<file path="src/rtl/mem_access_stage.sv">
//
// mem_access_stage
// ----------------
// Data-memory access unit for the MEM stage of the five-stage MIPS pipeline.
// It sits between the EX/MEM and MEM/WB registers. It turns the registered
// load/store controls into one request/response transaction on the data bus
// and stalls the pipeline while that transaction is outstanding. Load data is
// sign- or zero-extended into a registered result. Address-error exceptions
// are flagged before any bus traffic is issued.
//
// Build option:
//   MEM_ADDR_EXC_EN  defined   -> misaligned word/halfword accesses raise AdEL
//                                 (bit 4) or AdES (bit 5) and issue no request.
//                    undefined -> no alignment faults. The low address bits are
//                                 forced to zero for word/halfword accesses.
//
// Ports:
//   clk, reset                        clock, synchronous active-high reset
//   exmem_mem_r / exmem_mem_w         load / store in the MEM slot
//   mem_nop                           MEM slot holds a bubble
//   exmem_alu_res                     effective byte address
//   exmem_aligned_rt_data             lane-aligned store data
//   mem_byte_w_en                     store byte strobes
//   exmem_load_sel                    0 LW, 1 LB, 2 LBU, 3 LH, 4 LHU
//   exmem_store_sel                   0 SW, 1 SB, 2 SH
//   exmem_excepttype                  exception bits carried from EX
//   pipe_stall                        another stage is holding the MEM slot
//   cu_flush                          exception flush of the MEM slot
//   dbus_req/wr/addr/wstrb/wdata      data-bus request channel
//   dbus_addr_ok/data_ok/rdata        data-bus acceptance and response
//   mem_stall                         MEM cannot retire this cycle
//   mem_load_data                     registered, extended load result
//   mem_excepttype_out, mem_badvaddr  exception bits and faulting address
`timescale 1ns/1ps

module mem_access_stage (
    input  logic        clk,
    input  logic        reset,
    input  logic        exmem_mem_r,
    input  logic        exmem_mem_w,
    input  logic        mem_nop,
    input  logic [31:0] exmem_alu_res,
    input  logic [31:0] exmem_aligned_rt_data,
    input  logic [3:0]  mem_byte_w_en,
    input  logic [2:0]  exmem_load_sel,
    input  logic [2:0]  exmem_store_sel,
    input  logic [31:0] exmem_excepttype,
    input  logic        pipe_stall,
    input  logic        cu_flush,
    output logic        dbus_req,
    output logic        dbus_wr,
    output logic [31:0] dbus_addr,
    output logic [3:0]  dbus_wstrb,
    output logic [31:0] dbus_wdata,
    input  logic        dbus_addr_ok,
    input  logic        dbus_data_ok,
    input  logic [31:0] dbus_rdata,
    output logic        mem_stall,
    output logic [31:0] mem_load_data,
    output logic [31:0] mem_excepttype_out,
    output logic [31:0] mem_badvaddr
);

    typedef enum logic [2:0] {S_IDLE, S_REQ, S_WAIT, S_DONE, S_DRAIN} state_t;

    localparam logic [2:0] LD_LW  = 3'd0;
    localparam logic [2:0] LD_LB  = 3'd1;
    localparam logic [2:0] LD_LBU = 3'd2;
    localparam logic [2:0] LD_LH  = 3'd3;
    localparam logic [2:0] LD_LHU = 3'd4;
    localparam logic [2:0] ST_SW  = 3'd0;
    localparam logic [2:0] ST_SH  = 3'd2;

    state_t      state, state_next;
    logic        word_acc, half_acc;
    logic        addr_err;
    logic        access;
    logic [31:0] bus_addr;

    // Little-endian lane select: bytes by addr[1:0], halfwords by addr[1].
    function automatic logic [31:0] extend_load(input logic [2:0]  sel,
                                                input logic [1:0]  lane,
                                                input logic [31:0] word);
        logic [7:0]  b;
        logic [15:0] h;
        b = word[{lane, 3'b000} +: 8];
        h = lane[1] ? word[31:16] : word[15:0];
        case (sel)
            LD_LB:   return {{24{b[7]}}, b};
            LD_LBU:  return {24'd0, b};
            LD_LH:   return {{16{h[15]}}, h};
            LD_LHU:  return {16'd0, h};
            default: return word;
        endcase
    endfunction

    assign word_acc = (exmem_mem_r && exmem_load_sel == LD_LW) ||
                      (exmem_mem_w && exmem_store_sel == ST_SW);
    assign half_acc = (exmem_mem_r && (exmem_load_sel == LD_LH || exmem_load_sel == LD_LHU)) ||
                      (exmem_mem_w && exmem_store_sel == ST_SH);

`ifdef MEM_ADDR_EXC_EN
    // A bubble never faults; byte accesses are always aligned.
    assign addr_err = !mem_nop &&
                      ((word_acc && exmem_alu_res[1:0] != 2'b00) ||
                       (half_acc && exmem_alu_res[0]));
    assign bus_addr = exmem_alu_res;
    assign mem_excepttype_out = exmem_excepttype |
                                {26'd0, addr_err && exmem_mem_w, addr_err && exmem_mem_r, 4'd0};
    assign mem_badvaddr = addr_err ? exmem_alu_res : 32'd0;
`else
    assign addr_err = 1'b0;
    always_comb begin
        bus_addr = exmem_alu_res;
        if (word_acc)
            bus_addr[1:0] = 2'b00;
        else if (half_acc)
            bus_addr[0] = 1'b0;
    end
    assign mem_excepttype_out = exmem_excepttype;
    assign mem_badvaddr = 32'd0;
`endif

    assign access = (exmem_mem_r || exmem_mem_w) && !mem_nop && !cu_flush &&
                    (exmem_excepttype == 32'd0) && !addr_err;

    always_ff @(posedge clk) begin
        if (reset)
            state <= S_IDLE;
        else
            state <= state_next;
    end

    always_comb begin
        state_next = state;
        dbus_req   = 1'b0;
        mem_stall  = 1'b0;
        case (state)
            S_IDLE: begin
                dbus_req  = access;
                mem_stall = access;
                if (access)
                    state_next = dbus_addr_ok ? S_WAIT : S_REQ;
            end
            S_REQ: begin
                // Payload comes straight from EX/MEM, which the stall holds.
                dbus_req  = !cu_flush;
                mem_stall = access;
                if (cu_flush)
                    state_next = S_IDLE;
                else if (dbus_addr_ok)
                    state_next = S_WAIT;
            end
            S_WAIT: begin
                mem_stall = access;
                if (dbus_data_ok)
                    state_next = cu_flush ? S_IDLE : S_DONE;
                else if (cu_flush)
                    state_next = S_DRAIN;
            end
            S_DONE: begin
                // Result is ready; stay here without re-issuing while held.
                if (!pipe_stall)
                    state_next = S_IDLE;
            end
            S_DRAIN: begin
                // The bus still owes a response to a flushed access.
                mem_stall = 1'b1;
                if (dbus_data_ok)
                    state_next = S_IDLE;
            end
            default: state_next = S_IDLE;
        endcase
    end

    assign dbus_wr    = dbus_req && exmem_mem_w;
    assign dbus_addr  = bus_addr;
    assign dbus_wstrb = dbus_wr ? mem_byte_w_en : 4'd0;
    assign dbus_wdata = dbus_wr ? exmem_aligned_rt_data : 32'd0;

    always_ff @(posedge clk) begin
        if (reset)
            mem_load_data <= 32'd0;
        else if (state == S_WAIT && dbus_data_ok && !cu_flush && exmem_mem_r)
            mem_load_data <= extend_load(exmem_load_sel, exmem_alu_res[1:0], dbus_rdata);
    end

endmodule

</file>
<file path="config.mk">
export PLATFORM = asap7
export DESIGN_NAME = mem_access_stage
export DESIGN_NICKNAME = d
export VERILOG_FILES = /design/src/rtl/mem_access_stage.sv
export SDC_FILE = /design/constraint.sdc
export NUM_CORES = 1
export LEC_CHECK = 0
export BUFFER_PORTS_ARGS = -buffer_cell BUFx2_ASAP7_75t_R
export CELL_PAD_IN_SITES_DETAIL_PLACEMENT = 1
export CELL_PAD_IN_SITES_GLOBAL_PLACEMENT = 1
export CORE_AREA = 1 1 14.8 15
export CORNER = WC
export CTS_CLUSTER_DIAMETER = 20
export DETAILED_ROUTE_END_ITERATION = 8
export DIE_AREA = 0 0 15.8 16
export PLACE_DENSITY_LB_ADDON = 0.1
export SYNTH_ARGS = -nofsm -noshare
export SYNTH_HDL_FRONTEND = slang
export SYNTH_SLANG_ARGS = --single-unit
</file>
<file path="constraint.sdc">
# times in ps, capacitances in fF
create_clock -name clk -period 485 [get_ports clk]
set_input_delay 72.75 -clock clk [delete_from_list [all_inputs] [get_ports clk]]
set_output_delay 72.75 -clock clk [all_outputs]
set_load 5 [all_outputs]
</file>
=== After elaboration in Yosys (flattened, before gate mapping) ===
Cells that the tools add are included.

* Input port bits: 147
* Word-level logic and storage cells: 59
* Register bits: 35
* Output and inout port bits: 167

* Reduce and logical (&&, ||, !) cells: 23
* Eq/ne operators: 14
* Muxes and demuxes: 19
* Shift operators: 1

{| class="wikitable"
|+ Operators by type and width
! cell !! number
|-
| case mux 32 bit (4 select lines) || 1
|-
| logical NOT 32 bit || 1
|-
| two-way mux 32 bit || 1
|-
| indexed part select 32 x 6 -> 8 bit || 1
|-
| two-way mux 3 bit || 7
|-
| two-way mux 16 bit || 1
|-
| equality test 3 x 2 -> 1 bit, second input constant || 5
|-
| case mux 3 bit (5 select lines) || 1
|-
| logical AND 1 bit || 11
|-
| logical NOT 3 bit || 3
|-
| equality test 3 x 1 -> 1 bit, second input constant || 2
|-
| equality test 3 bit, second input constant || 2
|-
| inequality test 2 bit, second input constant || 3
|-
| inequality test 3 bit, second input constant || 2
|-
| AND reduction 5 bit || 1
|-
| logical OR 1 bit || 4
|-
| two-way mux 2 bit || 2
|-
| two-way mux 4 bit || 1
|-
| case mux 1 bit (2 select lines) || 2
|-
| two-way mux 1 bit || 3
|-
| OR reduction 3 bit || 1
|-
| logical NOT 1 bit || 2
|}

=== Logic depth before layout (Yosys ltp) ===
Gate-level depths: netlist (run 1).

* Word-level depth: 7
* Gate-level depth with buffers: 8
* Depth with buffers taken out: 5

=== Least setup slack after synthesis (run 1) ===
OpenSTA, ideal clock, no wires.

* Path type: input to output
* Start point: input port exmem_excepttype[3]
* End point: output port dbus_wdata[23]
* Cell stages on the path: 7
* Required time: 412.2 ps
* Buffers on the path: 2
* Slack: -30.2 ps
* Arrival time: 442.5 ps
* Cell sequence: OR4x1 > OR5x1 > OR4x2 > OAI21x1 > BUFx6f > BUFx12f > AND3x2

* Cells in the longest elaborated chain, start to end: 5

{| class="wikitable"
|+ Ends and longest elaborated chain
! what !! line !! text
|-
| from (decl) || 47 || <nowiki>input logic [31:0] exmem_excepttype,</nowiki>
|-
| logical NOT 32 bit || 125 || <nowiki>(exmem_excepttype == 32'd0) && !addr_err;</nowiki>
|-
| logical AND 1 bit || 124 || <nowiki>assign access = (exmem_mem_r || exmem_mem_w) && !mem_nop && !cu_flush &&</nowiki>
|-
| case mux 1 bit (2 select lines) || 138 || <nowiki>case (state)</nowiki>
|-
| net dbus_req || 50 || <nowiki>output logic dbus_req,</nowiki>
|-
| logical AND 1 bit || 176 || <nowiki>assign dbus_wr = dbus_req && exmem_mem_w;</nowiki>
|-
| two-way mux 32 bit || 179 || <nowiki>assign dbus_wdata = dbus_wr ? exmem_aligned_rt_data : 32'd0;</nowiki>
|-
| to (decl) || 54 || <nowiki>output logic [31:0] dbus_wdata,</nowiki>
|}

The timed path passes the listed nets, and every way through them passes these cells.

=== Final worst setup path (run 1) ===
* Start point: input port exmem_excepttype[5]
* End point: output port dbus_wdata[19]

* Cells in the longest elaborated chain, start to end: 5

{| class="wikitable"
|+ Ends and longest elaborated chain
! what !! line
|-
| logical NOT 32 bit || 125
|-
| logical AND 1 bit || 124
|-
| case mux 1 bit (2 select lines) || 138
|-
| logical AND 1 bit || 176
|-
| two-way mux 32 bit || 179
|}

No other way between the ends.

==> metrics.md, run 1 <==
| Metric | Value |
|---|---|
| Adder-Cell Fraction of Synth Area | `0%` |
| Final wirelength | `approximately 1.7 mm` |
| Worst Hold Depth | `3` |
| GRT overflow | `0` |
| M3 WL | `727 µm` |
| Slew of the pin with the lowest slew margin | `about 210 ps` |
| Routed length on M4 | `165 µm` |
| Global-route wire length before repair | `between 2 and 2.5 mm` |
| TritonCTS clock tree | `built` |
| Gr usage total | `7.85%` |
| # setup viols final | `39` |
| Fin Clk Skew | `about 5.2 ps` |
| Post-synth cell types | `32` |
| Post-route setup slack | `-51.7 ps` |
| Antenna-violating nets left | `0` |
| Clk root buf | `BUFx4` |
| Initial Util | `between 20% and 30%` |
| Syn avg cell area | `0.111 µm²` |
| Failing checks | `setup timing` |
| Max Fclk | `~1900 MHz` |
| Inserted Diodes | `0` |
| Final Hold Vio Count | `0` |
| Period utilization | `111%` |
| Die Y-Extent | `~16 µm` |
| Fin nets | `~750` |
| TNS Setup | `-1692 ps` |
| Top sig layer | `M6` |
| Max Cap Viol | `0` |
| Fill cells | `1228` |
| Leak | `~1100 nW` |
| RSZ-0062 raised after global routing | `yes` |
| CTS sink count | `35` |
| Ys async rst share | `0%` |
| Design area | `~67 µm²` |
| Critical path type | `in -> out` |
| # IOs | `around 310` |
| Via count of the first global-routing pass | `~4.5k` |
| Syn Std Cell Area | `about 47 µm²` |
| Via count | `approximately 4.4k` |
| Post-synthesis xor/xnor area fraction | `less than 1%` |
| Layout cell share with drive strength beyond 1 | `between 60 and 70%` |
| Max VDD drop | `between 0.8 and 0.9 mV` |
| Worst-case reg-to-reg path depth | `6` |
| Rows | `51` |
| CTS Buf Count | `5` |
| Critical Path End Type | `primary output` |
| Primary FF master, synth | `DFFHQNx1` |
| Tmin final | `between 500 and 600 ps` |
| Post-route DRC | `0` |
| CORE AREA | `190 µm²` |
| Clock buffer depth | `2` |
| Pwr dens | `approximately 2400 mW/mm²` |
| H-tree depth | `2` |
| Max-slew violation count | `0` |
| Synth-to-layout area growth | `42.9%` |
| Worst rel slew slack | `between 30% and 40%` |
| Hold_ws | `around 31 ps` |
| Largest family of logic cells by synthesized area | `compound AO/OA/AOI/OAI gates` |
| Iteration-0 DRC Markers | `46` |
| Die footprint | `253 µm²` |
| Register area share after synthesis | `between 20 and 25%` |
| Arr. time, crit path | `~460 ps` |
| Crit path max fanout | `7` |
| Die width | `between 15 and 20 µm` |
| Drt wl/cell | `around 2.5 µm` |
| Simple-Gate Fraction of Synth Area | `23.7%` |
| DP Area | `around 62 µm²` |
| Startpoint types | `input pin` |
| Post-route core utilization | `around a third` |
| # port buffers | `about 220` |
| WP data required | `between 400 and 500 ps` |
| CTS clk-pin slew, worst paths | `roughly 33 ps` |
| Post-Syn Instances | `roughly 420` |
| Largest net degree at the start of global routing | `39` |
| Clk Latency, worst-skew pair | `~80 ps` |
| HPWL after DPL | `approximately 1.4 mm` |
| Worst hold path class | `in -> reg` |
| Worst slack, placed | `-64.7 ps` |
| Post-route M2 wirelength | `about 620 µm` |
| Router iterations before antenna repair | `4` |
| Synth Register Bits | `35` |
| Compound-gate portion of the synthesized area | `roughly 30%` |
| GP Congestion | `between 0.5 and 0.6` |
| Ys Warns | `1` |
| Status | `complete, but fails checks` |
| Vias per Instance | `between 6 and 7` |
## layout by cell type, fill, tap and decap left out
| cell type | synthesis | layout |
|---|---|---|
| BUFx2 | 112 | 198 |
| INVx1 | 47 | 47 |
| OA21x2 | 40 | 40 |
| DFFHQNx1 | 35 | 35 |
| TIELOx1 | 1 | 32 |
| AND3x1 | 27 | 25 |
| NAND2x1 | 25 | 25 |
| BUFx6f | 1 | 24 |
| BUFx3 | 3 | 22 |
| AND2x2 | 20 | 20 |
| AND3x4 | 0 | 18 |
| AOI221x1 | 16 | 16 |
| OA31x2 | 14 | 14 |
| OR4x1 | 11 | 11 |
| AO21x1 | 10 | 10 |
| AO221x1 | 8 | 8 |
| BUFx12f | 2 | 7 |
| BUFx4f | 0 | 7 |
| OR3x1 | 6 | 6 |
| BUFx4 | 0 | 5 |
| NOR2x1 | 4 | 4 |
| OR5x1 | 3 | 3 |
| OAI22x1 | 3 | 3 |
| OA211x2 | 3 | 3 |
| OR2x2 | 3 | 3 |
| OAI21x1 | 2 | 2 |
| AND3x2 | 18 | 2 |
| OR4x2 | 1 | 1 |
| NOR3x1 | 1 | 1 |
| XNOR2x2 | 1 | 1 |
| AND4x1 | 1 | 1 |
| AO22x1 | 1 | 1 |
| XOR2x2 | 1 | 1 |
| AOI211x1 | 1 | 1 |
| AO31x2 | 1 | 1 |
## through the flow
step / cells / power, mW
floorplan: 453 / 0.119
global placement: 685 / 0.127
detailed placement: 685 / 0.127
CTS: 695 / 0.164
global route: 700 / 0.170
finish: 700 / 0.163
## synth_stat cells (4+ instances only)
| master | count | area (µm²) |
|---|---|---|
| BUFx2 | 112 | 8.16 |
| INVx1 | 47 | 2.06 |
| OA21x2 | 40 | 4.08 |
| DFFHQNx1 | 35 | 10.2 |
| AND3x1 | 27 | 2.36 |
| NAND2x1 | 25 | 2.19 |
| AND2x2 | 20 | 1.75 |
| AND3x2 | 18 | 1.84 |
| AOI221x1 | 16 | 3.27 |
| OA31x2 | 14 | 3.06 |
| OR4x1 | 11 | 1.12 |
| AO21x1 | 10 | 0.875 |
| AO221x1 | 8 | 1.17 |
| OR3x1 | 6 | 0.525 |
| NOR2x1 | 4 | 0.350 |
## cell families (layout without fill, tap and decap cells)
logic type	after synthesis	after routing
other	1	32
AO/OA/AOI/OAI	99	99
XOR/XNOR	2	2
buffers and inverters	165	310
AND/OR/NAND/NOR	120	120
flip-flops	35	35
## state kept, by name, indices dropped and copies added (netlist names)
| signal | count |
|---|---|
| state | 3 |
| mem_load_data | 32 |
## routing by layer
layer	vias up	GRT usage, %
M1	1676	-
M2	2129	15.8
M3	331	14.1
M4	235	3.61
M5	12	5.21
M6	0	0.254
M7	-	0
## repair_timing
item,4_1_cts,5_1_grt
pin swaps,12,11
endpoints found under the setup margin,40,39
gates cloned,3,1
setup buffers,1,4
hold buffers,0,0
gates resized for setup,106,18
endpoints found under the hold margin,0,0
## final cells by class
cell class                 instances  area (µm²)  area share [%]
clock buffer                       6       0.583           0.871
timing repair buffer             257        22.4            33.5
tap                              102        2.97            4.44
inverter                          47        2.06            3.07
multi-input combinational        221        27.3            40.8
tie                               32        1.40            2.09
sequential                        35        10.2            15.2
## critical path, stage by stage
cell,delay [ps]
BUFx12f,19
OR4x1,63
OR4x1,54
OR4x2,74
OAI21x1,24
BUFx6f,40
BUFx4f,40
AND3x4,42
BUFx6f,30
## final timing paths
check	slack [ps]	startpoint	to
max	-52	exmem_excepttype[5]	dbus_wdata[19]
min	31	dbus_data_ok	state[2]$_SDFFE_PP0P_
max reg2reg	25	state[0]$_SDFFE_PP0P_	mem_load_data[14]$_SDFFE_PP0P_
min reg2reg	91	mem_load_data[31]$_SDFFE_PP0P_	mem_load_data[31]$_SDFFE_PP0P_
## report_power, final
group | internal (mW) | total, mW | switching [mW]
combinational | 0.0243 | 0.0589 | 0.0337
clock | 0.0162 | 0.0374 | 0.0212
sequential | 0.0670 | 0.0671 | 0.00000000000163
total | 0.107 | 0.163 | 0.0549
Note: power is estimated with default switching activity, not from simulation.
==> run 2: changes to the inputs <==
--- a/config.mk
+++ b/config.mk
@@ -14,6 +14,7 @@
 export DETAILED_ROUTE_END_ITERATION = 8
 export DIE_AREA = 0 0 15.8 16
 export PLACE_DENSITY_LB_ADDON = 0.1
+export SKIP_LAST_GASP = 1
 export SYNTH_ARGS = -nofsm -noshare
 export SYNTH_HDL_FRONTEND = slang
 export SYNTH_SLANG_ARGS = --single-unit
==> run 2 against run 1 <==
Effect of this change: the flow still finishes with violations (setup timing); routed wire length did not move; core utilization is essentially flat; clock skew is the same; via count is the same; clock-buffer cell count did not move; largest power group unchanged; critical path depth did not move; largest cell class unchanged; sequential power barely moved.
==> metrics.md, run 2 (synthesized netlist as in run 1, its figures left out) <==
| Metric | Value |
|---|---|
| Inserted Diodes | `0` |
| Startpoint types | `input pin` |
| Max-slew violation count | `0` |
| HPWL after DPL | `between 1 and 1.5 mm` |
| CTS Buf Count | `5` |
| Largest net degree at the start of global routing | `39` |
| Critical Path End Type | `primary output` |
| Vias per Instance | `approximately 6.3` |
| Leak | `1070 nW` |
| Arr. time, crit path | `463 ps` |
| Worst rel slew slack | `approximately a third` |
| Sequential power share | `41.1%` |
| DP Area | `62.2 µm²` |
| Design area | `between 60 and 70 µm²` |
| Initial Util | `about a quarter` |
| Clock buffer depth | `2` |
| Most common cell after layout, fill and taps aside | `BUFx2` |
| Final wirelength | `between 1.5 and 2 mm` |
| CTS clk-pin slew, worst paths | `33 ps` |
| Startpoint of the worst-slack reg-to-reg timing path | `state[0]$_SDFFE_PP0P_` |
| Rows | `just over 50` |
| Logic pwr share | `36.0%` |
| Pwr dens | `approximately 2400 mW/mm²` |
| Gr usage total | `approximately 7.8%` |
| Via count of the first global-routing pass | `approximately 4.5k` |
| # IOs | `around 310` |
| Worst hold path class | `in -> reg` |
| Final Hold Vio Count | `0` |
| CTS Hold Bufs | `0` |
| Synth-to-layout area growth | `42.9%` |
| TritonCTS clock tree | `built` |
| TNS Setup | `-1694 ps` |
| GRT overflow | `0` |
| WP data required | `412 ps` |
| Global-route wire length before repair | `about 2.5 mm` |
| CTS sink count | `35` |
| Antenna-violating nets left | `0` |
| Fin nets | `approximately 750` |
| Max Cap Viol | `0` |
| Sw power | `about 55 µW` |
| Max Fclk | `about 1900 MHz` |
| GP Congestion | `between 0.5 and 0.6` |
| Hold_sp | `dbus_data_ok` |
| Via count | `around 4.4k` |
| Max VDD drop | `~0.85 mV` |
| Period utilization | `111%` |
| Post-route core utilization | `a little over a third` |
| Tmin final | `~540 ps` |
| # port buffers | `between 200 and 250` |
| Failing checks | `setup timing` |
| Layout cell share with drive strength beyond 1 | `between 60% and 70%` |
| Worst Hold Depth | `3` |
| CORE AREA | `between 150 and 200 µm²` |
| Status | `complete, but fails checks` |
| Crit path max fanout | `7` |
| Reg with most FFs | `mem_load_data` |
| Most frequent cells in the layout | `BUFx2 (198), INVx1 (47), OA21x2 (40)` |
| Drt wl/cell | `roughly 2.5 µm` |
| Max reg flops | `32` |
| Router iterations before antenna repair | `4` |
| P_int | `around 110 µW` |
| RSZ-0062 raised after global routing | `yes` |
| H-tree depth | `2` |
| Fin Clk Skew | `around 5.2 ps` |
| Clk Latency, worst-skew pair | `80 ps` |
| Post-route setup slack | `-51.2 ps` |
| Largest regs | `mem_load_data (32), state (3)` |
| # setup viols final | `39` |
| Switching part of the total | `around a third` |
| Iteration-0 DRC Markers | `46` |
| CP startpoint | `exmem_excepttype[5]` |
| Worst-case reg-to-reg path depth | `6` |
| Die width | `about 16 µm` |
| Die footprint | `around 250 µm²` |
| Die Y-Extent | `roughly 16 µm` |
| Reg2reg setup slack | `around 25 ps` |
| Post-route DRC | `0` |
| Critical path type | `in -> out` |
| Clk root buf | `BUFx4` |
| Clock group share of total power | `22.9%` |
| Slew of the pin with the lowest slew margin | `roughly 210 ps` |
| Worst slack, placed | `-64.7 ps` |
==> run 2: layout make-up <==
type	instances	area, µm²
inverter	47	2.06
tie	32	1.40
sequential	35	10.2
tap	102	2.97
fill	1230	123
clock buffer	6	0.583
timing repair buffer	257	22.4
multi-input combinational	221	27.3
==> run 2: critical path: stages <==
cell and delay, ps:
BUFx12f 19, OR4x1 63, OR4x1 54, OR4x2 74
OAI21x1 24, BUFx6f 40, BUFx4f 40, AND3x4 41
BUFx6f 30
==> run 2: layer usage <==
| layer | routed length (µm) | share of wire (%) | vias up | track usage [%] |
|---|---|---|---|---|
| M5 | 197 | 11 | 12 | 5.21 |
| M7 | 0 | 0 | - | 0 |
| M4 | 165 | 9.6 | 235 | 3.61 |
| M1 | - | - | 1676 | - |
| M3 | 726 | 42 | 331 | 14.1 |
| M6 | 4 | 0.23 | 0 | 0.254 |
| M2 | 624 | 36 | 2129 | 15.8 |
==> run 2: path summary, 6_finish.rpt <==
path,to
max,dbus_wdata[19]
min,state[2]$_SDFFE_PP0P_
max reg2reg,mem_load_data[14]$_SDFFE_PP0P_
min reg2reg,mem_load_data[31]$_SDFFE_PP0P_
==> run 2: metrics by stage <==
step	power (mW)	hold WS [ps]	instances
finish	0.163	30.8	700
global route	0.170	28.7	700
CTS	0.164	27.3	695
detailed placement	0.127	89.5	685
global placement	0.127	89.7	685
floorplan	0.119	85.9	453
==> run 2: power groups by stage <==
stage / clock (mW) / combinational [mW] / sequential, mW
global route: 0.0409 / 0.0616 / 0.0670
global placement: 0 / 0.0571 / 0.0697
CTS: 0.0386 / 0.0585 / 0.0671
detailed placement: 0 / 0.0572 / 0.0697
floorplan: 0 / 0.0493 / 0.0697
finish: 0.0374 / 0.0589 / 0.0671
==> run 2: timing repair <==
item	CTS	global route
setup endpoints to repair	40	39
setup buffers	1	4
resized for setup	104	19
pin swaps	12	11
cloned	3	1
==> run 3: changes to the inputs <==
--- a/config.mk
+++ b/config.mk
@@ -6,7 +6,7 @@
 export NUM_CORES = 1
 export LEC_CHECK = 0
 export BUFFER_PORTS_ARGS = -buffer_cell BUFx2_ASAP7_75t_R
-export CELL_PAD_IN_SITES_DETAIL_PLACEMENT = 1
+export CELL_PAD_IN_SITES_DETAIL_PLACEMENT = 0
 export CELL_PAD_IN_SITES_GLOBAL_PLACEMENT = 1
 export CORE_AREA = 1 1 14.8 15
 export CORNER = WC
@@ -18,3 +18,4 @@
 export SYNTH_ARGS = -nofsm -noshare
 export SYNTH_HDL_FRONTEND = slang
 export SYNTH_SLANG_ARGS = --single-unit
+export TNS_END_PERCENT = 20
==> run 3 against run 2 <==
Effect of this change: the run still ends with setup timing unresolved; fmax up 0.21%; clock-buffer cell count up 1; non-clock buffer count down 11; die area unchanged; register-to-register slack better by 36 ps; clock skew up 0.55 ps; routed wire length down 0.93%; core utilization down 1.2 points; largest power group unchanged.
==> metrics.md, run 3 (synthesized netlist as in run 1, its figures left out) <==
| Metric | Value |
|---|---|
| Max VDD drop | `between 1 and 1.5 mV` |
| Via count | `between 4k and 5k` |
| Logic pwr share | `between 30 and 40%` |
| Startpoint types | `input pin` |
| P_int | `roughly 110 µW` |
| Antenna-violating nets left | `0` |
| Post-route DRC | `0` |
| CORE AREA | `190 µm²` |
| WP data required | `roughly 410 ps` |
| Clk root buf | `BUFx4` |
| Max Fclk | `approximately 1900 MHz` |
| Critical-path top delay cell | `OR4x2` |
| Fin Clk Skew | `roughly 5.7 ps` |
| Tmin final | `between 500 and 600 ps` |
| Clk Latency, worst-skew pair | `approximately 80 ps` |
| Clock buffer depth | `2` |
| Switching part of the total | `32.8%` |
| Sw power | `approximately 56 µW` |
| Failing checks | `setup timing` |
| Final Hold Vio Count | `0` |
| Arr. time, crit path | `about 460 ps` |
| Vias per Instance | `6.38` |
| Clock group share of total power | `a little over a quarter` |
| Most frequent CP cell | `BUFx6f` |
| CTS Hold Bufs | `0` |
| Reg2reg end | `mem_load_data[13]$_SDFFE_PP0P_` |
| Slew of the pin with the lowest slew margin | `213 ps` |
| Router iterations before antenna repair | `3` |
| Worst rel slew slack | `33.3%` |
| Gr usage total | `under 10%` |
| Sequential power share | `between 30% and 40%` |
| Max Cap Viol | `0` |
| Post-route setup slack | `-50.1 ps` |
| Synth-to-layout area growth | `38.1%` |
| Rows | `51` |
| Critical Path Stages | `9` |
| Reg with most FFs | `mem_load_data` |
| DP Area | `between 60 and 70 µm²` |
| Worst hold path class | `in -> reg` |
| Fin nets | `roughly 740` |
| Max reg flops | `32` |
| Pwr dens | `2650 mW/mm²` |
| Most frequent cells in the layout | `BUFx2 (191), INVx1 (47), OA21x2 (40)` |
| Reg2reg setup slack | `~61 ps` |
| Iteration-0 DRC Markers | `65` |
| Period utilization | `110%` |
| CP peak stage delay | `approximately 69 ps` |
| Design area | `64.7 µm²` |
| Max-slew violation count | `0` |
| CP startpoint | `exmem_excepttype[3]` |
| Initial Util | `about a quarter` |
| Final wirelength | `1.70 mm` |
| CP bufs+invs | `4` |
| Largest regs | `mem_load_data (32), state (3)` |
| CTS Buf Count | `5` |
| TritonCTS clock tree | `built` |
| Layout cell share with drive strength beyond 1 | `between 60% and 70%` |
| Fill cells | `between 1k and 1.5k` |
| CTS clk-pin slew, worst paths | `33 ps` |
| GRT overflow | `0` |
| Largest net degree at the start of global routing | `27` |
| Inserted Diodes | `0` |
| Final non-filler cell total | `690` |
| RSZ-0062 raised after global routing | `yes` |
| Die width | `approximately 16 µm` |
| Critical path type | `in -> out` |
| Status | `complete, but fails checks` |
| HPWL after DPL | `about 1.4 mm` |
| Hold_ws | `28.0 ps` |
| CTS sink count | `35` |
| Drt wl/cell | `2.47 µm` |
| Via count of the first global-routing pass | `roughly 4.2k` |
| Leak | `approximately 980 nW` |
| # setup viols final | `39` |
| Most common cell after layout, fill and taps aside | `BUFx2` |
| CP Cell Sequence | `BUFx4f -> OR4x1 -> OR5x1 -> OR4x2 -> OAI21x1 -> BUFx6f -> BUFx6f -> AND3x4 -> BUFx3` |
| H-tree depth | `2` |
| Die footprint | `approximately 250 µm²` |
| # port buffers | `221` |
| Crit path max fanout | `9` |
| # IOs | `314` |
| Global-route wire length before repair | `about 2.4 mm` |
| CP delay by family, top | `simple AND/OR/NAND/NOR gates` |
| Worst-case reg-to-reg path depth | `5` |
| Startpoint of the worst-slack reg-to-reg timing path | `state[0]$_SDFFE_PP0P_` |
| Crit path to | `dbus_wdata[17]` |
| Die Y-Extent | `16 µm` |
| Critical Path End Type | `primary output` |
| Dpl cells | `679` |
| GP Congestion | `0.582` |
==> run 3: routing by layer <==
layer	routed length [µm]	part of all wire [%]	track usage, %
M3	666	39	12.9
M6	2	0.12	0.152
M2	618	36	15.5
M5	220	13	5.61
M4	193	11	4.20
M7	0	0	0
==> run 3: worst min-delay path by stage <==
stage	startpoint	to	slack [ps]	cells past startpoint
6_report	dbus_data_ok	state[2]$_SDFFE_PP0P_	28	3
3_3_place_gp	mem_load_data[20]$_SDFFE_PP0P_	mem_load_data[20]$_SDFFE_PP0P_	90	1
4_1_cts	dbus_data_ok	state[2]$_SDFFE_PP0P_	27	3
5_1_grt	dbus_data_ok	state[2]$_SDFFE_PP0P_	26	3
3_5_place_dp	mem_load_data[28]$_SDFFE_PP0P_	mem_load_data[28]$_SDFFE_PP0P_	89	1
2_1_floorplan	mem_load_data[25]$_SDFFE_PP0P_	mem_load_data[25]$_SDFFE_PP0P_	86	1
==> run 3: worst min-delay path, stage by stage <==
cell and delay [ps]:
BUFx2 22, INVx1 13, AND4x1 24
==> run 3: cell type report <==
| class | count | area [µm²] | area share (%) |
|---|---|---|---|
| Tap cell | 102 | 2.97 | 4.60 |
| Tie cell | 32 | 1.40 | 2.16 |
| Inverter | 47 | 2.06 | 3.18 |
| Multi-Input combinational cell | 221 | 27.3 | 42.2 |
| Clock buffer | 7 | 0.831 | 1.28 |
| Timing Repair Buffer | 246 | 20.0 | 30.8 |
| Sequential cell | 35 | 10.2 | 15.8 |
==> run 3: timing repair <==
item                                    CTS  global route
gates cloned                              0             3
setup buffers                             0             1
pin swaps                                 0             5
resized for setup                         0            78
endpoints found under the setup margin   39            39
==> run 3: power groups by stage <==
stage	logic, mW	clock network, mW	registers, mW
2_1_floorplan	0.0493	0	0.0697
3_3_place_gp	0.0566	0	0.0697
3_5_place_dp	0.0567	0	0.0697
4_1_cts	0.0568	0.0479	0.0670
5_1_grt	0.0601	0.0504	0.0669
6_report	0.0575	0.0470	0.0671
==> run 3: metrics by stage <==
stage	setup TNS (ps)	utilization (%)	power, mW	setup slack, ps
after floorplan	-120	-	0.119	-5.17
final	-1720	34.1	0.172	-50.1
after detailed placement	-1980	32.6	0.126	-57.2
after CTS	-1985	33.0	0.172	-57.0
after global routing	-2077	34.1	0.177	-59.5
after global placement	-1937	32.6	0.126	-54.8
